**config.mk**
```make
export PLATFORM = ihp-sg13g2
export DESIGN_NAME = cache_fill_controller
export DESIGN_NICKNAME = d
export VERILOG_FILES = /design/src/rtl/cache_fill_controller.sv
export SDC_FILE = /design/constraint.sdc
export NUM_CORES = 1
export LEC_CHECK = 0
export BUFFER_PORTS_ARGS = -buffer_cell sg13g2_buf_2
export CAP_MARGIN = 20
export CORE_UTILIZATION = 56
export CTS_BUF_LIST = sg13g2_buf_8
export CTS_CLUSTER_SIZE = 8
export DETAILED_ROUTE_END_ITERATION = 10
export PLACE_DENSITY = 0.89
export REMOVE_ABC_BUFFERS = 1
export SLEW_MARGIN = 40
export SYNTH_ARGS = -nofsm -noshare
export SYNTH_HDL_FRONTEND = slang
export SYNTH_SLANG_ARGS = --single-unit
export TNS_END_PERCENT = 5
```
**constraint.sdc**
```tcl
create_clock -name clk -period 2.35 [get_ports clk]
set_input_delay 0.235 -clock clk [delete_from_list [all_inputs] [get_ports clk]]
set_output_delay 0.235 -clock clk [all_outputs]
set_load 0.01 [all_outputs]
```
**src/rtl/cache_fill_controller.sv**
```systemverilog
// Word-read sequencer in front of a direct-mapped cache: hits answer one edge after accept, misses fetch the aligned 4-word block and write it in a single cycle.
// One request in flight; req_ready only in IDLE, the response is held until resp_ready, and memory stalls simply extend FETCH.
module cache_fill_controller #(
    parameter int ADDRESSL = 12,
    parameter int TAG      = 3,
    parameter int WORD     = 32,
    parameter int CNTW     = 16
) (
    input  logic                      clk,
    input  logic                      rst,
    input  logic                      req_valid,
    output logic                      req_ready,
    input  logic [TAG+ADDRESSL-1:0]   req_addr,
    output logic                      resp_valid,
    input  logic                      resp_ready,
    output logic [WORD-1:0]           resp_data,
    output logic [TAG+ADDRESSL-1:0]   address,
    output logic                      cRead,
    input  logic                      hit,
    input  logic [WORD-1:0]           dataOutCache,
    output logic                      cWrite,
    output logic [TAG+ADDRESSL-1:0]   adr0,
    output logic [TAG+ADDRESSL-1:0]   adr1,
    output logic [TAG+ADDRESSL-1:0]   adr2,
    output logic [TAG+ADDRESSL-1:0]   adr3,
    output logic [4*WORD-1:0]         dataRtoC,
    output logic                      mem_read,
    output logic [TAG+ADDRESSL-1:0]   mem_addr,
    input  logic                      mem_ack,
    input  logic [WORD-1:0]           mem_data,
    output logic [CNTW-1:0]           miss_count
);

    localparam int AW = TAG + ADDRESSL;

    typedef enum logic [2:0] {IDLE, LOOKUP, FETCH, FILL, RESPOND} state_t;

    state_t               state;
    logic [AW-1:0]        addrQ;
    logic [1:0]           beat;
    logic [3:0][WORD-1:0] bufQ;
    logic [WORD-1:0]      respQ;
    logic [CNTW-1:0]      missCount;

    always_ff @(posedge clk or negedge rst) begin
        if (!rst) begin
            state     <= IDLE;
            addrQ     <= '0;
            beat      <= '0;
            bufQ      <= '0;
            respQ     <= '0;
            missCount <= '0;
            adr0      <= '0;
            adr1      <= '0;
            adr2      <= '0;
            adr3      <= '0;
        end else begin
            case (state)
                IDLE: begin
                    if (req_valid) begin
                        addrQ <= req_addr;
                        state <= LOOKUP;
                    end
                end
                LOOKUP: begin
                    if (hit) begin
                        respQ <= dataOutCache;
                        state <= RESPOND;
                    end else begin
                        if (missCount != {CNTW{1'b1}})
                            missCount <= missCount + CNTW'(1);
                        beat  <= 2'd0;
                        state <= FETCH;
                    end
                end
                FETCH: begin
                    if (mem_ack) begin
                        bufQ[beat] <= mem_data;
                        beat       <= beat + 2'd1;
                        // Block addresses are loaded so they are valid during the single FILL cycle only.
                        if (beat == 2'd3) begin
                            adr0  <= {addrQ[AW-1:2], 2'd0};
                            adr1  <= {addrQ[AW-1:2], 2'd1};
                            adr2  <= {addrQ[AW-1:2], 2'd2};
                            adr3  <= {addrQ[AW-1:2], 2'd3};
                            state <= FILL;
                        end
                    end
                end
                FILL: begin
                    respQ <= bufQ[addrQ[1:0]];
                    adr0  <= '0;
                    adr1  <= '0;
                    adr2  <= '0;
                    adr3  <= '0;
                    state <= RESPOND;
                end
                RESPOND: begin
                    if (resp_ready)
                        state <= IDLE;
                end
                default: state <= IDLE;
            endcase
        end
    end

    assign req_ready  = (state == IDLE);
    assign resp_valid = (state == RESPOND);
    assign cRead      = (state == LOOKUP);
    assign cWrite     = (state == FILL);
    assign mem_read   = (state == FETCH);

    assign address    = addrQ;
    assign resp_data  = respQ;
    assign dataRtoC   = bufQ;
    assign mem_addr   = {addrQ[AW-1:2], beat};
    assign miss_count = missCount;

endmodule
```
==> impl_metrics.csv, run 1 <==
group,metric,value,unit
yosys,yosysTopAreaCellShare,59.9,%
route,route.metal3.wl,20000,um
yosys,synth_top_cells_by_count,"dfrbpq_1 (210), mux2_1 (145), buf_1 (76)",
timing,fmax,615,MHz
floorplan,die_w,210,um
layout,antenna_cells,0,
yosys,syn-cell-area,0.0172,mm^2
yosys,avgSynthCellArea,23.2,um^2
route,ant_nets,0,
timing,relSlewSlack,83.2,%
yosys,ys_warn_count,1,
grt,grt_max_degree,9,
yosys,synthMostInstantiatedCell,"dfrbpq_1",
yosys,ys_seq_area_share,59.9,%
cts,cts.sinks,210,
floorplan,io_pins,356,
grt,grt_pass1_wl,61700,um
floorplan,placementRows,45,
worst_hold_path,min_to,"address[2]$_DFFE_PN0P_",
cts,cts_tree,"built",
route,vias,6968,
route,routedWlPerCell,37.7,um
timing,slew_violations,0,
power,ir_worst_vdd,0.00937,V
grt,overflow,0,
route,drc,0,
timing,min_period,1.63,ns
floorplan,tap_cells,0,
timing,hold_viol,0,
yosys,synth-compound-area-share,5.11,%
setup_path,rr_startpoint,"state[0]$_DFFE_PN0P_",
outcome,status,"completed",
yosys,synth_simple_gate_area_share,6.38,%
yosys,synth.distinct_cells,31,
route,detail_route.iter0.violations,425,
route,post_drt_via_cell_ratio,6.26,
layout,nets,1198,
cts,path_clk_slew,0.03,ns
grt,first_global_vias,7600,
cts,clock_latency,0.26,ns
power,p_per_area,615,mW/mm^2
timing,drv_fanout,0,
power,finalPower,12.9,mW
yosys,synth_xor_area_share,0.422,%
placed_design,port_buffers,351,
setup_path,crit_type,"reg2reg",
route,first_pass_iters,4,
setup_path,r2r_end,"dataRtoC[60]$_DFFE_PN0P_",
yosys,synth_comb_area_leader,"multiplexers",
setup_path,startpoint_type,"flip-flop",
layout,syn_to_final_growth,22.2,%
setup_path,cp-end-kind,"flip-flop",
cts,holdBufCountCts,0,
layout,fin_cells,1113,
placed_design,dpl.cell_count,1079,
grt,grt_use_total,12.3,%
placed_design,pre_cts_ws,0.744,ns
yosys,ys_ff_latch,210,
yosys,synth_mux_area_share,22.4,%
route,drt-metal2-wl,20900,um
setup_path,reg2reg_depth,5,
setup_path,crit_fanout,8,
power,p_leak,712,nW
flow_run,cap_violations,0,
cts,cts_setup_buffers,0,
timing,setup_tns,0,ns
worst_hold_path,worstHoldPathType,"in2reg",
layout,drive_gt1_share,36.1,%
worst_hold_path,hp-start,"req_addr[2]",
setup_path,worst_ep_required_time,2.50,ns
cts,cts-root-buf,"buf_8",
route,totalWireLength,42000,um
worst_hold_path,whs_path_depth,2,
placed_design,dp_hpwl,33400,um
timing,final-setup-viol-count,0,
grt,antenna_found_initial,0,
cts,cts_repair_resize_count,0,
timing,worstMarginPinSlew,0.421,ns
timing,rsz0062_at_grt,"no",
yosys,synthTopCellsByArea,"dfrbpq_1 (60%), mux2_1 (15%), mux4_1 (7.1%), o21ai_1 (3.5%), buf_1 (3.2%)",
floorplan,coreArea,0.0297,mm^2
floorplan,die_area,0.0442,mm^2
yosys,ys.flop_type,"dfrbpq_1",
setup_path,cp.arrival,1.77,ns
floorplan,initial_core_util,57.8,%
placed_design,place.gp.congestion,0.639,
cts,ctsLongestPathBuffers,3,
cts,cts_buffers,32,
setup_path,regToRegSetupSlack,0.72,ns
route,wl_metal4,1020,um
timing,fin_crit_sh,69.2,%
yosys,synth.largest_area_cell,"dfrbpq_1",
floorplan,die_h,210,um
yosys,netlist_instances,741,
cts,htreeDepth,2,
timing,setup_ws,0.725,ns
timing,skew,0.00535,ns
-- kinds of logic after synthesis --
| kind of cell | count (synthesis) |
|---|---|
| other cells | 1 |
| mux | 177 |
| xor+xnor | 5 |
| flops | 210 |
| compound gates | 93 |
| simple gates | 131 |
| buf+inv | 124 |
-- stage by stage --
step,instance area [um^2],utilization [%],hold slack [ns]
2_1_floorplan,16300,-,0.288
3_3_place_gp,20200,68.0,0.272
3_5_place_dp,20200,68.0,0.275
4_1_cts,21000,70.7,0.145
5_1_grt,21000,70.7,0.133
6_report,21000,70.7,0.159
-- metal layers --
layer | track usage (%) | share of wire (%)
Metal2 | 29.2 | 50
Metal3 | 20.4 | 48
Metal4 | 0.410 | 2.4
Metal5 | 0 | 0
-- area by class of cell --
cell class,count,area (um^2)
Clock buffer,33,778
Clock inverter,1,18.1
Fill cell,1247,8710
Inverter,19,103
Multi-Input combinational cell,406,5900
Sequential cell,210,10300
Tie cell,4,29.0
Timing Repair Buffer,440,3890
-- how the worst max path moves through the flow --
| stage | start | slack, ns | endpoint |
|---|---|---|---|
| final | state[0]$_DFFE_PN0P_ | 0.72 | dataRtoC[60]$_DFFE_PN0P_ |
| after floorplan | state[1]$_DFFE_PN0P_ | -0.36 | dataRtoC[100]$_DFFE_PN0P_ |
| after global placement | state[2]$_DFFE_PN0P_ | 0.82 | resp_data[2]$_DFFE_PN0P_ |
| after CTS | state[0]$_DFFE_PN0P_ | 0.71 | dataRtoC[60]$_DFFE_PN0P_ |
| after detailed placement | state[0]$_DFFE_PN0P_ | 0.74 | dataRtoC[58]$_DFFE_PN0P_ |
| after global routing | state[0]$_DFFE_PN0P_ | 0.58 | dataRtoC[58]$_DFFE_PN0P_ |
-- worst max-delay path, stage by stage (launching register included) --
cell      delay, ns
dfrbpq_1       0.22
nor2_2         0.10
nand3_1        0.24
nand2b_1       0.43
buf_1          0.32
mux2_1         0.20
-- flip-flops by register name, indices dropped and copies added, names as in the netlist --
name / flops
adr3: 13
adr2: 1
dataRtoC: 128
state: 3
address: 15
beat: 2
resp_data: 32
miss_count: 16
-- layout by cell type, fill, tap and decap left out, drive strengths merged, types with 10 or more instances in the layout --
master,n
buf,473
dfrbpq,210
mux2,145
o21ai,67
nand2,47
nor2,47
mux4,32
inv,20
a22oi,13
a21oi,10
-- power breakdown --
group / internal (mW) / switching (mW) / total [mW]
Sequential: 6.53 / 0.739 / 7.27
Clock: 1.04 / 0.858 / 1.90
Combinational: 2.06 / 1.69 / 3.75
Note: power is estimated with default switching activity, not from simulation.
==> run 2, diff against run 1 <==
ABC_AREA = 1   (was not set)
CORE_UTILIZATION = 53   (was 56)
PLACE_DENSITY = 0.84   (was 0.89)
clock period = 1.53 ns   (was 2.35 ns; I/O delays follow)
==> run 2 against run 1 <==
Net effect:
- the flow now finishes with violations (negative setup slack)
- final area grew 5.7%
- maximum frequency grew 4.0%
- largest power group unchanged
- first-iteration DRC count grew 61%
- largest cell class unchanged
- critical endpoint is now miss_count[10]$_DFFE_PN0P_
==> impl_metrics.csv, run 2 <==
group,metric,value,unit
power,p_int,13.7,mW
timing,slew_violations,0,
yosys,synth.largest_area_cell,"dfrbpq_1",
timing,setup_ws,-0.0333,ns
route,wl_metal4,2270,um
layout,multi_input_area,0.00602,mm^2
route,ant_nets,0,
timing,min_period,1.56,ns
floorplan,tap_cells,0,
yosys,ys_ff_latch,210,
placed_design,port_buffers,351,
worst_hold_path,worstHoldPathType,"in2reg",
setup_path,reg2reg_depth,14,
setup_path,crit_fanout,3,
setup_path,r2r_end,"miss_count[10]$_DFFE_PN0P_",
layout,fin_cells,1558,
timing,rsz0062_at_grt,"yes",
floorplan,die_h,218,um
placed_design,dp_hpwl,37000,um
placed_design,dpl.cell_count,1513,
timing,drv_fanout,0,
timing,hold_viol,0,
cts,cts-root-buf,"buf_8",
grt,grt_max_degree,9,
setup_path,cp-end-kind,"flip-flop",
outcome,violations,"negative setup slack",
power,comb_power_share,28.9,%
route,route.metal3.wl,19000,um
outcome,status,"finished with violations",
placed_design,place.gp.congestion,0.594,
layout,largest_reg_flops,128,
grt,overflow,0,
yosys,ys.flop_type,"dfrbpq_1",
yosys,ys_seq_area_share,58.1,%
grt,antenna_found_initial,0,
timing,skew,0.00590,ns
yosys,synth_top_cells_by_count,"nand2_1 (252), dfrbpq_1 (210), o21ai_1 (210)",
cts,clock_latency,0.27,ns
grt,first_global_vias,9050,
route,drt-metal2-wl,24700,um
yosys,netlist_instances,1119,
layout,final_common_cell,"buf_2",
cts,htreeDepth,2,
floorplan,io_pins,356,
yosys,yosysTopAreaCellShare,58.1,%
power,ir_worst_vdd,0.0168,V
cts,cts_buffers,32,
power,p_per_area,864,mW/mm^2
timing,fmax,640,MHz
setup_path,cp.arrival,1.71,ns
timing,relSlewSlack,88.9,%
yosys,syn-cell-area,0.0177,mm^2
layout,fillers,1552,
floorplan,coreArea,0.0324,mm^2
route,drc,0,
floorplan,die_w,218,um
setup_path,worstPathCellList,"nand2_2, nor3_2, nand4_1, nor3_2, buf_1, buf_1, buf_1, buf_1, buf_1, buf_1, a21oi_1, nor2b_1, nand3_1, nand2_2",
route,totalWireLength,46000,um
setup_path,worst_ep_required_time,1.68,ns
timing,setup_tns,-0.0348,ns
route,vias,9398,
layout,layout_common_cells,"buf_2 (374), nand2_1 (251), o21ai_1 (210), dfrbpq_1 (207), buf_1 (153)",
grt,grt_pass1_wl,67200,um
layout,nets,1642,
cts,path_clk_slew,0.04,ns
setup_path,startpoint_type,"flip-flop",
yosys,synthTopCellsByArea,"dfrbpq_1 (58%), o21ai_1 (11%), nand2_1 (10%), buf_1 (5.4%), a21oi_1 (4.3%)",
setup_path,crit_type,"reg2reg",
layout,drive_gt1_share,28.6,%
worst_hold_path,min_to,"address[3]$_DFFE_PN0P_",
floorplan,placementRows,47,
worst_hold_path,hp-start,"req_addr[3]",
route,first_pass_iters,4,
timing,fin_crit_sh,102,%
route,detail_route.iter0.violations,684,
power,pwr-share-clk,15.2,%
layout,antenna_cells,0,
grt,grt_use_total,12.2,%
power,switchingPower,5.52,mW
setup_path,crit_path_frequent_cell,"buf_1",
setup_path,regToRegSetupSlack,-0.03,ns
yosys,synthMostInstantiatedCell,"nand2_1",
setup_path,rr_startpoint,"miss_count[1]$_DFFE_PN0P_",
route,routedWlPerCell,29.5,um
power,sw_frac_of_total,28.8,%
setup_path,slowest_delay,0.19,ns
yosys,synth.distinct_cells,21,
power,share_seq_of_total_power,55.9,%
floorplan,die_area,0.0474,mm^2
flow_run,cap_violations,0,
cts,ctsLongestPathBuffers,3,
layout,register_area,0.0103,mm^2
timing,final-setup-viol-count,2,
floorplan,initial_core_util,54.6,%
setup_path,cp_slowest_cell,"dfrbpq_2",
yosys,ys_warn_count,1,
power,p_leak,787,nW
cts,cts_tree,"built",
cts,cts.sinks,210,
worst_hold_path,whs_path_depth,3,
route,post_drt_via_cell_ratio,6.03,
yosys,avgSynthCellArea,15.8,um^2
layout,syn_to_final_growth,25.5,%
timing,worstMarginPinSlew,0.279,ns
[run 2: changes by cell type in the layout (fill, tap and decap cells not counted), sizes merged, moves of 32 or more]
cell	change
buf	+96
o21ai	+143
inv	+49
mux2	-145
mux4	-32
a21oi	+74
nand2	+227
[run 2: cells by family (layout without fill, tap and decap cells)]
logic type	after synthesis	in the layout	share of synthesized area, %
simple gates	373	373	16.4
other cells	1	4	0.0410
flops	210	210	58.1
compound gates	326	326	17.0
buf+inv	202	638	7.81
xor+xnor	7	7	0.574
[run 2: worst max-delay path by stage]
stage | startpoint | endpoint | depth (start not counted) | slack [ns]
2_1_floorplan | state[1]$_DFFE_PN0P_ | resp_data[0]$_DFFE_PN0P_ | 6 | -1.49
6_report | miss_count[1]$_DFFE_PN0P_ | miss_count[10]$_DFFE_PN0P_ | 14 | -0.03
3_5_place_dp | miss_count[0]$_DFFE_PN0P_ | miss_count[5]$_DFFE_PN0P_ | 11 | -0.006
3_3_place_gp | miss_count[3]$_DFFE_PN0P_ | miss_count[4]$_DFFE_PN0P_ | 11 | 0.08
4_1_cts | miss_count[0]$_DFFE_PN0P_ | miss_count[5]$_DFFE_PN0P_ | 11 | 0.02
5_1_grt | miss_count[1]$_DFFE_PN0P_ | miss_count[3]$_DFFE_PN0P_ | 11 | -0.15
[run 2: cell type report]
class,instances,share of cell area [%]
Tie cell,4,0.131
Clock buffer,33,3.50
Timing Repair Buffer,536,21.2
Multi-Input combinational cell,706,27.1
Clock inverter,2,0.0735
Inverter,67,1.64
Sequential cell,210,46.3
[run 2: stage by stage]
step | power [mW] | worst slack (ns) | hold WS [ns] | util [%] | area (um^2)
after floorplan | 13.1 | -1.49 | 0.250 | - | 16700
after global placement | 16.1 | 0.0807 | 0.276 | 65.7 | 21300
after detailed placement | 16.3 | -0.00628 | 0.284 | 65.7 | 21300
after CTS | 19.2 | 0.0190 | 0.0491 | 68.1 | 22100
after global routing | 20.1 | -0.154 | 0.0359 | 68.5 | 22200
final | 19.2 | -0.0333 | 0.0595 | 68.5 | 22200
[run 2: critical path, delay by kind of cell, from the launching register on]
| kind | cells | cell delay (ns) |
|---|---|---|
| flops | 1 | 0.19 |
| buf+inv | 6 | 0.45 |
| compound gates | 1 | 0.07 |
| simple gates | 7 | 0.75 |
[run 2: timing repair]
| action | CTS | global route |
|---|---|---|
| setup buffers | 0 | 10 |
| gates resized for setup | 1 | 17 |
| setup endpoints to repair | 7 | 84 |
| pin swaps | 0 | 17 |
| hold buffers | 0 | 0 |
[run 2: metal layers]
layer / GRT usage, % / part of all wire [%] / up-vias
Metal3: 17.9 / 41 / 332
Metal4: 0.546 / 4.9 / 3
Metal5: 0 / 0.028 / -
Metal2: 32.0 / 54 / 4391
Metal1: - / - / 4672
[run 2: power by group through the flow]
stage                     logic [mW]  registers [mW]  clock network [mW]
final                           5.54            10.7                2.91
after detailed placement        5.50            10.8                   0
after CTS                       5.52            10.7                2.92
after floorplan                 1.95            11.1                   0
after global routing            6.08            10.9                3.12
after global placement          5.30            10.8                   0
